### config.mk
export PLATFORM = asap7
export DESIGN_NAME = keypad_scanner
export DESIGN_NICKNAME = d
export VERILOG_FILES = /design/src/rtl/keypad_scanner.sv
export SDC_FILE = /design/constraint.sdc
export NUM_CORES = 1
export LEC_CHECK = 0
export ABC_AREA = 1
export BUFFER_PORTS_ARGS = -buffer_cell BUFx2_ASAP7_75t_R
export CAP_MARGIN = 30
export CORE_MARGIN = 1
export CORE_UTILIZATION = 55
export CORNER = TC
export DETAILED_ROUTE_END_ITERATION = 12
export PLACE_DENSITY = 0.83
export SLEW_MARGIN = 20
export SYNTH_ARGS = -nofsm -noshare
export SYNTH_HDL_FRONTEND = slang
export SYNTH_SLANG_ARGS = --single-unit
### constraint.sdc
# times in ps, capacitances in fF
create_clock -name clk_i -period 350 [get_ports clk_i]
set_input_delay 70 -clock clk_i [delete_from_list [all_inputs] [get_ports clk_i]]
set_output_delay 70 -clock clk_i [all_outputs]
set_load 5 [all_outputs]
### src/rtl/keypad_scanner.sv
// -----------------------------------------------------------------------------
// keypad_scanner
//
// Scans the calculator's 5x5 key matrix one column at a time and debounces the
// whole matrix. The result is a clean, level-valued calc_pkg::buttons_t vector
// for the downstream button sanitizer. This block does no edge detection and
// no priority resolution.
//
// Ports:
//   clk_i        system clock
//   rst_ni       asynchronous active-low reset
//   row_ni[4:0]  matrix rows, active-low (external pull-ups), async to clk_i
//   col_no[4:0]  column drive, active-low, exactly one bit low at all times
//   buttons_o    debounced pressed state, 1 = pressed
//   scan_done_o  one-cycle pulse while the scan is evaluated (S_EVAL)
//
// Key index k = col*5 + row. k = 0..22 map in order to on, off, mem_rc,
// mem_sub, mem_add, op_percent, op_sqrt, op_div, op_mul, op_sub, op_add,
// op_eq, dot, num_1..num_9, num_0. k = 23 and 24 are unpopulated.
// -----------------------------------------------------------------------------
`timescale 1ns/1ps

package calc_pkg;

  typedef struct packed {
    logic on;
    logic off;
    logic mem_rc;
    logic mem_sub;
    logic mem_add;
    logic op_percent;
    logic op_sqrt;
    logic op_div;
    logic op_mul;
    logic op_sub;
    logic op_add;
    logic op_eq;
    logic dot;
    logic num_1;
    logic num_2;
    logic num_3;
    logic num_4;
    logic num_5;
    logic num_6;
    logic num_7;
    logic num_8;
    logic num_9;
    logic num_0;
  } buttons_t;

endpackage

module keypad_scanner #(
  parameter int unsigned SETTLE_CYCLES  = 16, // 3..255
  parameter int unsigned DEBOUNCE_SCANS = 4   // 1..15
) (
  input  logic               clk_i,
  input  logic               rst_ni,
  input  logic [4:0]         row_ni,
  output logic [4:0]         col_no,
  output calc_pkg::buttons_t buttons_o,
  output logic               scan_done_o
);

  typedef enum logic [1:0] {
    S_SETTLE,
    S_SAMPLE,
    S_EVAL
  } state_e;

  localparam logic [7:0] SettleLast = 8'(SETTLE_CYCLES - 1);
  localparam logic [3:0] StableMax  = 4'(DEBOUNCE_SCANS);

  // Row synchronizer
  logic [4:0] row_meta_q;
  logic [4:0] row_sync_q;

  // Scan state
  state_e             state_q;
  logic [2:0]         col_idx_q;
  logic [7:0]         settle_q;
  logic [4:0]         col_q;
  logic [22:0]        snap_q;
  logic [22:0]        prev_q;
  logic [3:0]         stable_q;
  calc_pkg::buttons_t buttons_q;
  logic               scan_done_q;

  // Next-state helpers
  logic [22:0]        snap_d;
  logic [3:0]         stable_d;
  calc_pkg::buttons_t snap_btn;
  logic [4:0]         pressed;

  // Two-flop synchronizer; idle rows are pulled high.
  always_ff @(posedge clk_i or negedge rst_ni) begin
    if (!rst_ni) begin
      row_meta_q <= '1;
      row_sync_q <= '1;
    end else begin
      row_meta_q <= row_ni;
      row_sync_q <= row_meta_q;
    end
  end

  assign pressed = ~row_sync_q;

  // Merge the current column's rows into the snapshot. Column 4 only has
  // three populated rows, so rows 3 and 4 of that column are dropped.
  always_comb begin
    snap_d = snap_q;
    unique case (col_idx_q)
      3'd0:    snap_d[4:0]   = pressed;
      3'd1:    snap_d[9:5]   = pressed;
      3'd2:    snap_d[14:10] = pressed;
      3'd3:    snap_d[19:15] = pressed;
      3'd4:    snap_d[22:20] = pressed[2:0];
      default: snap_d        = snap_q;
    endcase
  end

  // Whole-matrix stability count, saturating at DEBOUNCE_SCANS.
  always_comb begin
    stable_d = 4'd1;
    if (snap_q == prev_q) begin
      if (stable_q >= StableMax) begin
        stable_d = StableMax;
      end else begin
        stable_d = stable_q + 4'd1;
      end
    end
  end

  // Map key index to named fields explicitly so the result does not depend
  // on the packed field order of buttons_t.
  always_comb begin
    snap_btn            = '0;
    snap_btn.on         = snap_q[0];
    snap_btn.off        = snap_q[1];
    snap_btn.mem_rc     = snap_q[2];
    snap_btn.mem_sub    = snap_q[3];
    snap_btn.mem_add    = snap_q[4];
    snap_btn.op_percent = snap_q[5];
    snap_btn.op_sqrt    = snap_q[6];
    snap_btn.op_div     = snap_q[7];
    snap_btn.op_mul     = snap_q[8];
    snap_btn.op_sub     = snap_q[9];
    snap_btn.op_add     = snap_q[10];
    snap_btn.op_eq      = snap_q[11];
    snap_btn.dot        = snap_q[12];
    snap_btn.num_1      = snap_q[13];
    snap_btn.num_2      = snap_q[14];
    snap_btn.num_3      = snap_q[15];
    snap_btn.num_4      = snap_q[16];
    snap_btn.num_5      = snap_q[17];
    snap_btn.num_6      = snap_q[18];
    snap_btn.num_7      = snap_q[19];
    snap_btn.num_8      = snap_q[20];
    snap_btn.num_9      = snap_q[21];
    snap_btn.num_0      = snap_q[22];
  end

  // Scan sequencer with registered outputs.
  always_ff @(posedge clk_i or negedge rst_ni) begin
    if (!rst_ni) begin
      state_q     <= S_SETTLE;
      col_idx_q   <= '0;
      settle_q    <= '0;
      col_q       <= 5'b11110;
      snap_q      <= '0;
      prev_q      <= '0;
      stable_q    <= '0;
      buttons_q   <= '0;
      scan_done_q <= 1'b0;
    end else begin
      scan_done_q <= 1'b0;
      unique case (state_q)
        S_SETTLE: begin
          if (settle_q == SettleLast) begin
            state_q <= S_SAMPLE;
          end else begin
            settle_q <= settle_q + 8'd1;
          end
        end

        S_SAMPLE: begin
          snap_q   <= snap_d;
          settle_q <= '0;
          if (col_idx_q == 3'd4) begin
            state_q     <= S_EVAL;
            scan_done_q <= 1'b1;
          end else begin
            state_q   <= S_SETTLE;
            col_idx_q <= col_idx_q + 3'd1;
            col_q     <= ~(5'b00001 << (col_idx_q + 3'd1));
          end
        end

        S_EVAL: begin
          stable_q <= stable_d;
          prev_q   <= snap_q;
          if (stable_d == StableMax) begin
            buttons_q <= snap_btn;
          end
          state_q   <= S_SETTLE;
          col_idx_q <= '0;
          settle_q  <= '0;
          col_q     <= 5'b11110;
        end

        default: begin
          state_q   <= S_SETTLE;
          col_idx_q <= '0;
          settle_q  <= '0;
          col_q     <= 5'b11110;
        end
      endcase
    end
  end

  assign col_no      = col_q;
  assign buttons_o   = buttons_q;
  assign scan_done_o = scan_done_q;

endmodule

==> Word-level counts from Yosys, hierarchy flattened <==
Index checks and enable logic that the tools add are counted.
{ "word_totals": {"ff_bits": 102, "latchBits": 0, "ramBits": 0, "mem_bits_ro": 0, "in_bits": 7, "wordCells": 79, "n_memories": 0} }
{ "op_classes": {"n_addsub": 3, "n_mul": 0, "div": 0, "magnitude_cmp": 1, "eq_ne": 12, "shift": 1, "muxes": 13, "bitwise": 3, "reduce_logical": 9} }
{ "ops": {"columns": ["cell", "n"], "rows": [
  ["23-bit equality test", 1],
  ["8-bit 2-to-1 mux", 2],
  ["2-bit AND reduction", 7],
  ["5-bit NOT", 2],
  ["5-bit case mux with 2 select lines", 1],
  ["8-bit by 1-bit adder with 8-bit output (second input constant)", 1],
  ["8-bit by 4-bit equality test with 1-bit output (second input constant)", 1],
  ["4-bit 2-to-1 mux", 2],
  ["3-bit by 2-bit equality test with 1-bit output (second input constant)", 2],
  ["2-bit inequality test (second input constant)", 3],
  ["3-bit case mux with 2 select lines", 1],
  ["5-bit 2-to-1 mux", 1],
  ["1-bit by 3-bit left shift with 5-bit output (first input constant)", 1],
  ["4-bit by 1-bit adder with 4-bit output (second input constant)", 1],
  ["4-bit by 3-bit equality test with 1-bit output (second input constant)", 1],
  ["4-bit by 3-bit greater-or-equal comparator with 1-bit output (second input constant)", 1],
  ["2-bit 2-to-1 mux", 2],
  ["2-bit case mux with 2 select lines", 1],
  ["3-bit by 1-bit adder with 3-bit output (second input constant)", 1],
  ["3-bit by 1-bit equality test with 1-bit output (second input constant)", 1],
  ["3-bit equality test (second input constant)", 1],
  ["3-bit zero test", 1],
  ["3-bit 2-to-1 mux", 1],
  ["2-bit by 1-bit equality test with 1-bit output (second input constant)", 1],
  ["other kinds (4)", 5]
]} }

==> Longest topological paths before layout <==
Gate-level depths: netlist of the first run.
{ "depth": {"ltp_word": 5, "ltp_mapped": 9} }

==> Worst setup path before layout of the first run <==
OpenSTA, ideal clock, no wires.
{ "synth_timing": {"kind": "reg-to-reg", "startpoint": "register snap_q[20]", "endpoint": "register buttons_q (netlist bit buttons_o[14])", "t_arrival_ps": 255.6, "t_required_ps": 327.0, "slack_ps": 71.4, "path_stages_with_launch": 10, "path_cell_list": "DFFASRHQNx1 XNOR2x2 NAND2x1 NOR2x1 NAND2x1 NOR2x1 NAND3x2 BUFx6f OAI21x1 NAND2x2"} }
{ "synth_between": {"elab_chain_cells": 4} }
{ "synth_lines": {"columns": ["item", "line_no", "text"], "rows": [
  ["start: declaration", "83", "logic [22:0] snap_q;"],
  ["start signal: assignment", "187", "snap_q <= snap_d;"],
  ["23-bit equality test", "125", "if (snap_q == prev_q) begin"],
  ["4-bit 2-to-1 mux", "125", null],
  ["4-bit by 3-bit equality test with 1-bit output", "202", "if (stable_d == StableMax) begin"],
  ["2-bit AND reduction (no source line)", null, null],
  ["end signal: assignment", "203", "buttons_q <= snap_btn;"],
  ["end: declaration", "86", "calc_pkg::buttons_t buttons_q;"]
]} }
No other way between the ends.
A chain may end at the register's enable or synchronous reset.

==> Worst setup path after layout of the first run <==
{ "layout_timing": {"startpoint": "register snap_q[2]", "endpoint": "register buttons_q (netlist bit buttons_o[19])"} }
Same word-level chain as after synthesis.

==> results by group, run 1 <==
Critical path
  • Worst Setup End Kind: flop
  • Reg-to-Reg Start: snap_q[2]$_DFFE_PN0P_
  • Kind of critical path: reg2reg
  • Crit path max fanout: 24
  • Crit path from: snap_q[2]$_DFFE_PN0P_
  • Required @ worst endpoint: 398 ps
  • CP arrival: 350 ps
  • Startpoint types: flop

Layout
  • Final #Nets: 622
  • Fillers: 643
  • Layout area overhead: 13.77%
  • Diode count: 0
  • Layout cell share with drive strength beyond 1: 23.55%
  • Util after Layout: 63.84%

Run status
  • Status: finished clean

Timing
  • Final Hold Fails: 0
  • Slew @ Worst Pin: 187.2 ps
  • Fin Setup TNS: 0 ps
  • Relative slew slack: 41.52%
  • RSZ-0062 raised after global routing: false
  • Final Max Tran Viols: 0
  • # setup viols final: 0
  • Layout Skew: 4.496 ps
  • Fin crit share: 86.27%
  • Post-layout min period: 301.9 ps
  • Max Fclk: 3.312 GHz

GRT
  • Pin count of the biggest net entering global routing: 52
  • GRT Overall Usage: 7.972%
  • First-pass GRT wire length: 1991 um
  • Vias in the first global route: 4167
  • Remaining global-route overflow: 0

Synth
  • Synth unique cells: 32
  • Cell count after synthesis: 475
  • Yosys warns: 1
  • Synthesized cell area: 76.34 sq um
  • Seq cells post-synth: 101
  • Top cell type by total area after synthesis: DFFASRHQNx1
  • Leading post-synthesis cells by cell area: DFFASRHQNx1, NOR2x1, AO21x1, NAND3x1, NAND2x2
  • Mean Syn Cell Area: 0.1607 sq um
  • Post-synthesis sequential area ratio: 50.15%
  • Share of the synthesized area in the top cell type: 50.15%

Routing
  • Average wire per standard cell: 1.661 um
  • Post-route ant nets: 0
  • Vias/cell: 6.227
  • 1st-iter DRT viols: 83
  • 1st-pass router iterations: 2
  • DRC viols: 0
  • Final wirelength: 1173 um
  • Routed vias: 4396

Flow run
  • Max-cap violations: 0

Floorplanning
  • Die ar.: 189.9 sq um
  • I/O Pins: 36
  • Initial Util: 56.11%
  • Row cnt: 43
  • Die Span X: 13.78 um
  • Total core area: 136.0 sq um
  • Die Span Y: 13.78 um

CTS
  • Htree depth: 3
  • Total CTS buffers: 9
  • Post-CTS setup buffer count: 0
  • Post_cts resized: 0
  • Clock Tree Buf Depth: 2
  • Clk slew on worst S/H paths: 27 ps
  • Clk Latency, worst-skew pair: 66 ps
  • Hold-fix buffers at CTS: 5
  • Clk sinks: 101
  • Root Driver: BUFx4
  • CTS tree: done

Power
  • VDD IR-drop max: 0.002245 V
  • Pwr dens: 5128 mW/mm^2
  • Pleak: 62.92 nW

Min path
  • Hold WC Path Type: in2reg
  • Worst Hold Launch: row_ni[1]

Placed design
  • HPWL after detailed placement: 868.5 um
  • RePlAce Congestion: 0.5416
  • Port buffer count: 35
==> where the power goes <==
group | internal, W | switching, W
Clock | 0.0000922 | 0.000108
Combinational | 0.00000846 | 0.0000213
Sequential | 0.000212 | 0.00000386
Total | 0.000312 | 0.000133
==> cell usage after synthesis <==
library cell / number
AND2x2: 6
AND3x1: 10
AND4x1: 1
AO21x1: 50
AO22x1: 1
AOI21x1: 5
AOI22x1: 1
BUFx10: 2
BUFx12f: 2
BUFx2: 13
BUFx6f: 2
DFFASRHQNx1: 101
INVx1: 68
INVx2: 2
NAND2x1: 19
NAND2x2: 23
NAND3x1: 24
NAND3x2: 2
NOR2x1: 62
NOR2x2: 9
NOR3x1: 2
NOR3x2: 1
OA211x2: 1
OA21x2: 4
OAI21x1: 24
OAI22x1: 1
OR2x2: 1
OR3x1: 3
OR4x1: 1
TIEHIx1: 1
XNOR2x2: 17
XOR2x2: 16
==> layout by cell type, fill, tap and decap left out, drive strengths merged <==
cell / Yosys / routed
OR2: 1 / 1
OAI21: 24 / 24
BUF: 19 / 62
AOI22: 1 / 1
INV: 70 / 72
XNOR2: 17 / 17
OA21: 4 / 4
OR4: 1 / 1
XOR2: 16 / 16
AND2: 6 / 6
AND4: 1 / 1
AO22: 1 / 1
NAND2: 42 / 42
DFFASRHQN: 101 / 101
NOR2: 71 / 71
OAI22: 1 / 1
OA211: 1 / 1
NAND3: 26 / 26
AND3: 10 / 10
NOR3: 3 / 3
AO21: 50 / 50
TIEHI: 1 / 101
OR3: 3 / 3
AOI21: 5 / 5
==> stage by stage <==
step                      power [W]  setup slack [ps]  std cells  hold WS (ps)  cell area (sq um)
after floorplan           0.0002399             71.43        575         43.33              80.71
after global placement    0.0002506             56.84        685         46.84              84.61
after detailed placement  0.0002510             53.90        685         47.15              84.61
after CTS                 0.0004479             47.79        706         15.50              86.85
after global routing      0.0004606             38.42        706         11.34              86.85
final                     0.0004454             48.06        706         18.20              86.85
==> kinds of logic (layout without fill, tap and decap cells) <==
logic type / Yosys count / in the layout / synth area share, %
buffers and inverters: 89 / 134 / 6.895
flip-flops: 101 / 101 / 50.15
AO/OA/AOI/OAI: 87 / 87 / 11.40
XOR/XNOR: 33 / 33 / 6.933
AND/OR/NAND/NOR: 164 / 164 / 24.56
other: 1 / 101 / 0.05730
==> layer usage <==
layer	global-route usage (%)	wire length, um	vias to the layer above
M7	0	0	-
M6	0	0	0
M5	2.075	22	0
M4	2.278	102	27
M3	16.59	617	212
M2	18.04	432	2506
M1	-	-	1651
==> state kept, by name (all words and copies together), names as in the netlist <==
register / cells
scan_done_o: 1
col_no: 5
prev_q: 23
stable_q: 3
settle_q: 8
col_idx_q: 3
state_q: 2
buttons_o: 23
row_meta_q: 5
snap_q: 23
row_sync_q: 5
==> cell type report <==
cell class / instances / area [sq um] / share of cell area, %
Timing Repair Buffer: 48 / 3.922 / 4.516
Multi-Input combinational cell: 284 / 32.75 / 37.70
Clock buffer: 14 / 1.720 / 1.981
Tap cell: 86 / 2.508 / 2.887
Clock inverter: 2 / 0.1604 / 0.1847
Inverter: 70 / 3.091 / 3.559
Tie cell: 101 / 4.418 / 5.086
Sequential cell: 101 / 38.29 / 44.08
==> path summary, 6_finish.rpt <==
kind	end	slack, ps	depth (start not counted)
worst max-delay path	buttons_o[19]$_DFFE_PN0P_	48	9
worst min-delay path	row_meta_q[1]$_DFF_PN1_	18	2
worst max register to register	buttons_o[19]$_DFFE_PN0P_	48	9
worst min register to register	row_sync_q[0]$_DFF_PN1_	46	1
max in group asynchronous	settle_q[7]$_DFFE_PN0P_	203	2
min in group asynchronous	prev_q[16]$_DFFE_PN0P_	28	1
==> critical path, cell delays in order (launching register included) <==
cell         delay [ps]
DFFASRHQNx1          75
XNOR2x2              46
NAND2x1              18
NOR2x1               14
NAND2x1              13
NOR2x1               19
NAND3x2              16
BUFx6f               33
OAI21x1              22
NAND2x2              16
Note: power is estimated with default switching activity, not from simulation.
==> run 2: changes to the inputs <==
CORE_ASPECT_RATIO = 0.9   (was unset)
==> results by group, run 2 (synthesis results as in run 1) <==
Layout
  • Diode count: 0 (unchanged)
  • Final #Nets: 625 (+0.48%)
  • Layout cell share with drive strength beyond 1: 23.92% (+0.37 points)
  • Most frequent cells in the layout: DFFASRHQNx1, TIEHIx1, INVx1
  • Design Area, Final: 86.88 sq um (about the same)
  • Fillers: 624 (-3.0%)
  • Layout area overhead: 13.81% (about the same)

GRT
  • Remaining global-route overflow: 0 (unchanged)
  • First-pass GRT wire length: 1985 um (-0.30%)
  • Vias in the first global route: 4013 (-3.7%)
  • GRT Overall Usage: 8.052% (+0.080 points)
  • Pin count of the biggest net entering global routing: 43 (-17%)

Floorplanning
  • Die Span X: 14.42 um (+4.6%)
  • Total core area: 136.9 sq um (+0.62%)
  • Initial Util: 55.77% (-0.35 points)
  • I/O Pins: 36 (unchanged)
  • Die ar.: 190.0 sq um (about the same)
  • Die Span Y: 13.18 um (-4.4%)
  • Row cnt: 41 (-4.7%)

CTS
  • Post-CTS setup buffer count: 0 (unchanged)
  • Post_cts resized: 0 (unchanged)
  • Root Driver: BUFx4
  • CTS tree: done
  • Clk slew on worst S/H paths: 30 ps (+3 ps)
  • Clk Latency, worst-skew pair: 69 ps (+2 ps)
  • Total CTS buffers: 9 (unchanged)
  • Htree depth: 3 (unchanged)
  • Clock Tree Buf Depth: 2 (unchanged)
  • Clk sinks: 101 (unchanged)

Routing
  • DRC viols: 0 (unchanged)
  • Vias/cell: 6.156 (-1.1%)
  • 1st-iter DRT viols: 98 (+18%)
  • 1st-pass router iterations: 5 (+3)
  • Post-route ant nets: 0 (unchanged)
  • Average wire per standard cell: 1.661 um (about the same)
  • Routed vias: 4340 (-1.3%)
  • Final wirelength: 1171 um (-0.17%)

Timing
  • Fin crit share: 89.49% (+3.2 points)
  • Fin Setup TNS: 0 ps (unchanged)
  • Slew @ Worst Pin: 136.0 ps (-51.16 ps)
  • Post-layout min period: 313.2 ps (+11.29 ps)
  • RSZ-0062 raised after global routing: false
  • # setup viols final: 0 (unchanged)
  • Relative slew slack: 57.50% (+16 points)
  • Final Max Tran Viols: 0 (unchanged)
  • Layout Skew: 5.575 ps (+1.079 ps)
  • Final Hold Fails: 0 (unchanged)
  • Max Fclk: 3.193 GHz (-3.6%)

Power
  • Combinational power share: 6.9% (+0.2 points)
  • Psw: 0.0001410 W (+5.9%)
  • Sequential power share: 50.2% (+1.8 points)
  • Int Pwr: 0.0002873 W (-8.0%)
  • Pwr dens: 4931 mW/mm^2 (-3.9%)
  • Switching fraction of total power: 32.92% (+3.0 points)
  • VDD IR-drop max: 0.001895 V (-16%)
  • Pleak: 63.08 nW (+0.27%)
  • Clk pwr share: 42.9% (-2.1 points)

Critical path
  • CP arrival: 363 ps (+12 ps)
  • Crit path from: snap_q[11]$_DFFE_PN0P_
  • R2r endpoint: buttons_o[16]$_DFFE_PN0P_
  • Worst r2r path cells: 9 (unchanged)
  • Worst Setup End Kind: flop
  • Startpoint types: flop
  • Reg-to-Reg Start: snap_q[11]$_DFFE_PN0P_
  • Crit path max fanout: 10 (-58%)
  • R2r setup slk: 37 ps (-11 ps)
  • Required @ worst endpoint: 400 ps (about the same)
  • Kind of critical path: reg2reg
  • CP endpoint: buttons_o[16]$_DFFE_PN0P_

Placed design
  • RePlAce Congestion: 0.5277 (-2.6%)
  • HPWL after detailed placement: 898.1 um (+3.4%)
  • Port buffer count: 35 (unchanged)
  • Dpl cell area: 84.70 sq um (+0.10%)

Flow run
  • Max-cap violations: 0 (unchanged)

Run status
  • Status: finished clean

Min path
  • Hold WC Path Type: in2async
## run 2: layout make-up
cell class / instances / area (sq um) / area share [%]
multi-input cells: 284 / 32.75 / 37.69
well taps: 82 / 2.391 / 2.752
inverters: 70 / 3.091 / 3.558
clock inverters: 4 / 0.5832 / 0.6713
tie cells: 101 / 4.418 / 5.085
clock buffers: 12 / 1.239 / 1.426
repair buffers: 51 / 4.126 / 4.749
flip-flops and latches: 101 / 38.29 / 44.07
## run 2: stage by stage
stage	utilization [%]	cells	worst slack (ps)	total power, W	hold slack, ps
2_1_floorplan	-	575	71.43	0.0002399	43.33
3_3_place_gp	61.87	684	46.29	0.0002501	46.81
3_5_place_dp	61.87	684	37.94	0.0002505	46.91
4_1_cts	63.47	705	35.30	0.0004305	9.793
5_1_grt	63.47	705	25.01	0.0004431	4.798
6_report	63.47	705	36.77	0.0004284	5.097
## run 2: layer usage
layer  wire [um]  GRT usage [%]  part of all wire (%)  vias up
M1             -              -                     -     1657
M2           435          18.89                    37     2412
M3           596          15.92                    51      249
M4           122          3.271                    10       22
M5            16          1.614                   1.4        0
M6             0              0                     0        0
M7             0              0                     0        -
## run 2: worst min path at each step
stage	from	endpoint	slack, ps	cells past startpoint
detailed placement	row_meta_q[0]$_DFF_PN1_	row_sync_q[0]$_DFF_PN1_	47	1
global placement	row_meta_q[0]$_DFF_PN1_	row_sync_q[0]$_DFF_PN1_	47	1
global route	rst_ni	buttons_o[6]$_DFFE_PN0P_	5	1
floorplan	rst_ni	col_no[1]$_DFFE_PN1P_	43	0
CTS	rst_ni	buttons_o[6]$_DFFE_PN0P_	10	1
finish	rst_ni	buttons_o[6]$_DFFE_PN0P_	5	1
## run 2: power groups by stage
| stage | Sequential (W) | Clock, W | Combinational, W |
|---|---|---|---|
| floorplan | 0.000222 | 0 | 0.0000184 |
| global placement | 0.000222 | 0 | 0.0000278 |
| detailed placement | 0.000222 | 0 | 0.0000281 |
| CTS | 0.000215 | 0.000186 | 0.0000290 |
| global route | 0.000215 | 0.000196 | 0.0000316 |
| finish | 0.000215 | 0.000184 | 0.0000294 |
## run 2: critical path, cell delays in order, from the launching register on
cell and delay [ps]:
DFFASRHQNx1 79, XNOR2x2 43, NAND2x1 16, NOR2x1 15, NAND2x1 13, NOR2x1 20
NAND3x2 38, BUFx6f 35, OAI21x1 16, NAND2x2 17
## run 2: what timing repair did
| action | 4_1_cts | 5_1_grt |
|---|---|---|
| endpoints found under the hold margin | 5 | 0 |
| setup endpoints to repair | 0 | 0 |
| hold buffers | 5 | 0 |
==> run 3: changes to the inputs <==
MAX_ROUTING_LAYER = M5   (was unset)
==> results by group, run 3 (synthesis results as in run 1) <==
Run status
  • Status: finished clean

Power
  • Pwr dens: 4919 mW/mm^2 (-0.23%)
  • Pleak: 63.08 nW (unchanged)
  • VDD IR-drop max: 0.002070 V (+9.2%)
  • Tot Pwr: 0.0004272 W (-0.28%)

Timing
  • Slew @ Worst Pin: 142.2 ps (+6.214 ps)
  • Max Fclk: 3.218 GHz (+0.80%)
  • Layout Skew: 5.271 ps (-0.3046 ps)
  • Final Hold Fails: 0 (unchanged)
  • RSZ-0062 raised after global routing: false
  • Fin Setup TNS: 0 ps (unchanged)
  • Fin crit share: 88.78% (-0.71 points)
  • Relative slew slack: 55.56% (-1.9 points)
  • Final Max Tran Viols: 0 (unchanged)
  • # setup viols final: 0 (unchanged)
  • Post-layout min period: 310.7 ps (-2.485 ps)

Floorplanning
  • I/O Pins: 36 (unchanged)
  • Row cnt: 41 (unchanged)
  • Initial Util: 55.77% (unchanged)
  • Die Span X: 14.42 um (unchanged)
  • Total core area: 136.9 sq um (unchanged)
  • Die Span Y: 13.18 um (unchanged)
  • Die ar.: 190.0 sq um (unchanged)

Routing
  • DRT M2 WL: 461 um (+6.0%)
  • Final wirelength: 1177 um (+0.51%)
  • 1st-iter DRT viols: 71 (-28%)
  • Routed vias: 4382 (+0.97%)
  • Vias/cell: 6.224 (+1.1%)
  • Post-route ant nets: 0 (unchanged)
  • 1st-pass router iterations: 3 (-2)
  • DRC viols: 0 (unchanged)
  • M3 wire len: 601 um (+0.84%)
  • M4 Routed Length: 95 um (-22%)
  • Top sig layer: M5
  • Average wire per standard cell: 1.672 um (+0.66%)

CTS
  • Root Driver: BUFx4
  • CTS tree: done
  • Post-CTS setup buffer count: 0 (unchanged)
  • Clk sinks: 101 (unchanged)
  • Htree depth: 3 (unchanged)
  • Clock Tree Buf Depth: 2 (unchanged)
  • Total CTS buffers: 9 (unchanged)
  • Clk Latency, worst-skew pair: 68 ps (about the same)
  • Clk slew on worst S/H paths: 30 ps (about the same)

Critical path
  • R2r setup slk: 39 ps (+2 ps)
  • Crit path max fanout: 10 (unchanged)
  • Crit path from: snap_q[15]$_DFFE_PN0P_
  • Startpoint types: flop
  • CP arrival: 360 ps (-2 ps)
  • CP endpoint: buttons_o[13]$_DFFE_PN0P_
  • Required @ worst endpoint: 400 ps (about the same)
  • Reg-to-Reg Start: snap_q[15]$_DFFE_PN0P_
  • Worst Setup End Kind: flop
  • Worst r2r path cells: 8 (-1)
  • R2r endpoint: buttons_o[13]$_DFFE_PN0P_
  • Kind of critical path: reg2reg

Layout
  • Layout Cells excl Fill: 704 (-0.14%)
  • Diode count: 0 (unchanged)
  • Layout cell share with drive strength beyond 1: 23.79% (-0.12 points)
  • Final #Nets: 625 (unchanged)
  • Layout area overhead: 13.75% (about the same)
  • Most frequent cells in the layout: DFFASRHQNx1, TIEHIx1, INVx1

Flow run
  • Max-cap violations: 0 (unchanged)

Placed design
  • HPWL after detailed placement: 898.4 um (about the same)
  • RePlAce Congestion: 0.5728 (+8.5%)
  • Port buffer count: 35 (unchanged)
  • Placed insts: 684 (unchanged)

GRT
  • Vias in the first global route: 3990 (-0.57%)
  • Pin count of the biggest net entering global routing: 43 (unchanged)
  • GRT Overall Usage: 10.29% (+2.2 points)
  • First-pass GRT wire length: 1937 um (-2.4%)
  • Remaining global-route overflow: 0 (unchanged)

Min path
  • Hold WC Path Type: in2async
run 3: cell count changes in the layout (fill, tap and decap cells not counted):
cell	before	now
BUFx10	0	1
BUFx8	1	0
INVx5	0	1
INVx4	3	1
INVx3	0	1
BUFx2	41	40
run 3: area by class of cell:
type | count | area (sq um)
Tap cell | 82 | 2.391
Clock buffer | 11 | 1.196
Fill cell | 640 | 50.05
Sequential cell | 101 | 38.29
Inverter | 70 | 3.091
Multi-Input combinational cell | 284 | 32.75
Clock inverter | 4 | 0.5832
Timing Repair Buffer | 51 | 4.126
Tie cell | 101 | 4.418
run 3: timing repair:
| item | CTS | global route |
|---|---|---|
| endpoints found under the hold margin | 5 | 0 |
| gates resized for setup | 0 | 0 |
| hold buffers | 5 | 0 |
run 3: worst min path at each step:
| stage | from | to | slack, ps | cells after the start |
|---|---|---|---|---|
| CTS | rst_ni | buttons_o[6]$_DFFE_PN0P_ | 12 | 1 |
| global route | rst_ni | buttons_o[6]$_DFFE_PN0P_ | 5 | 1 |
| finish | rst_ni | buttons_o[6]$_DFFE_PN0P_ | 7 | 1 |
| floorplan | rst_ni | col_no[1]$_DFFE_PN1P_ | 43 | 0 |
| detailed placement | row_meta_q[0]$_DFF_PN1_ | row_sync_q[0]$_DFF_PN1_ | 47 | 1 |
| global placement | row_meta_q[0]$_DFF_PN1_ | row_sync_q[0]$_DFF_PN1_ | 47 | 1 |
run 3: per-layer routing:
layer / global-route usage (%) / vias to the layer above
M7: - / -
M6: - / 0
M5: 1.657 / 0
M4: 2.836 / 22
M3: 15.82 / 202
M2: 18.40 / 2502
M1: - / 1656
run 3: through the flow:
stage	util [%]	hold slack [ps]	setup WS, ps	area [sq um]
4_1_cts	63.44	11.97	39.02	86.84
6_report	63.44	6.812	39.26	86.84
2_1_floorplan	-	43.33	71.43	80.71
5_1_grt	63.44	4.960	29.53	86.84
3_3_place_gp	61.87	46.81	46.15	84.70
3_5_place_dp	61.87	46.91	42.58	84.70
run 3: report_power, final:
part | total (W) | leakage (nW) | switching, W | internal, W
sequential | 0.000215 | 15.6 | 0.00000382 | 0.000211
clock | 0.000182 | 1.90 | 0.000115 | 0.0000678
combinational | 0.0000295 | 45.6 | 0.0000215 | 0.00000803
run 3: critical path, stage by stage, from the launching register on:
cell	delay (ps)
DFFASRHQNx1	79
XOR2x2	46
NOR2x2	16
NAND2x1	18
NOR3x1	19
NAND3x2	44
BUFx6f	35
OAI21x1	15
NAND2x2	16
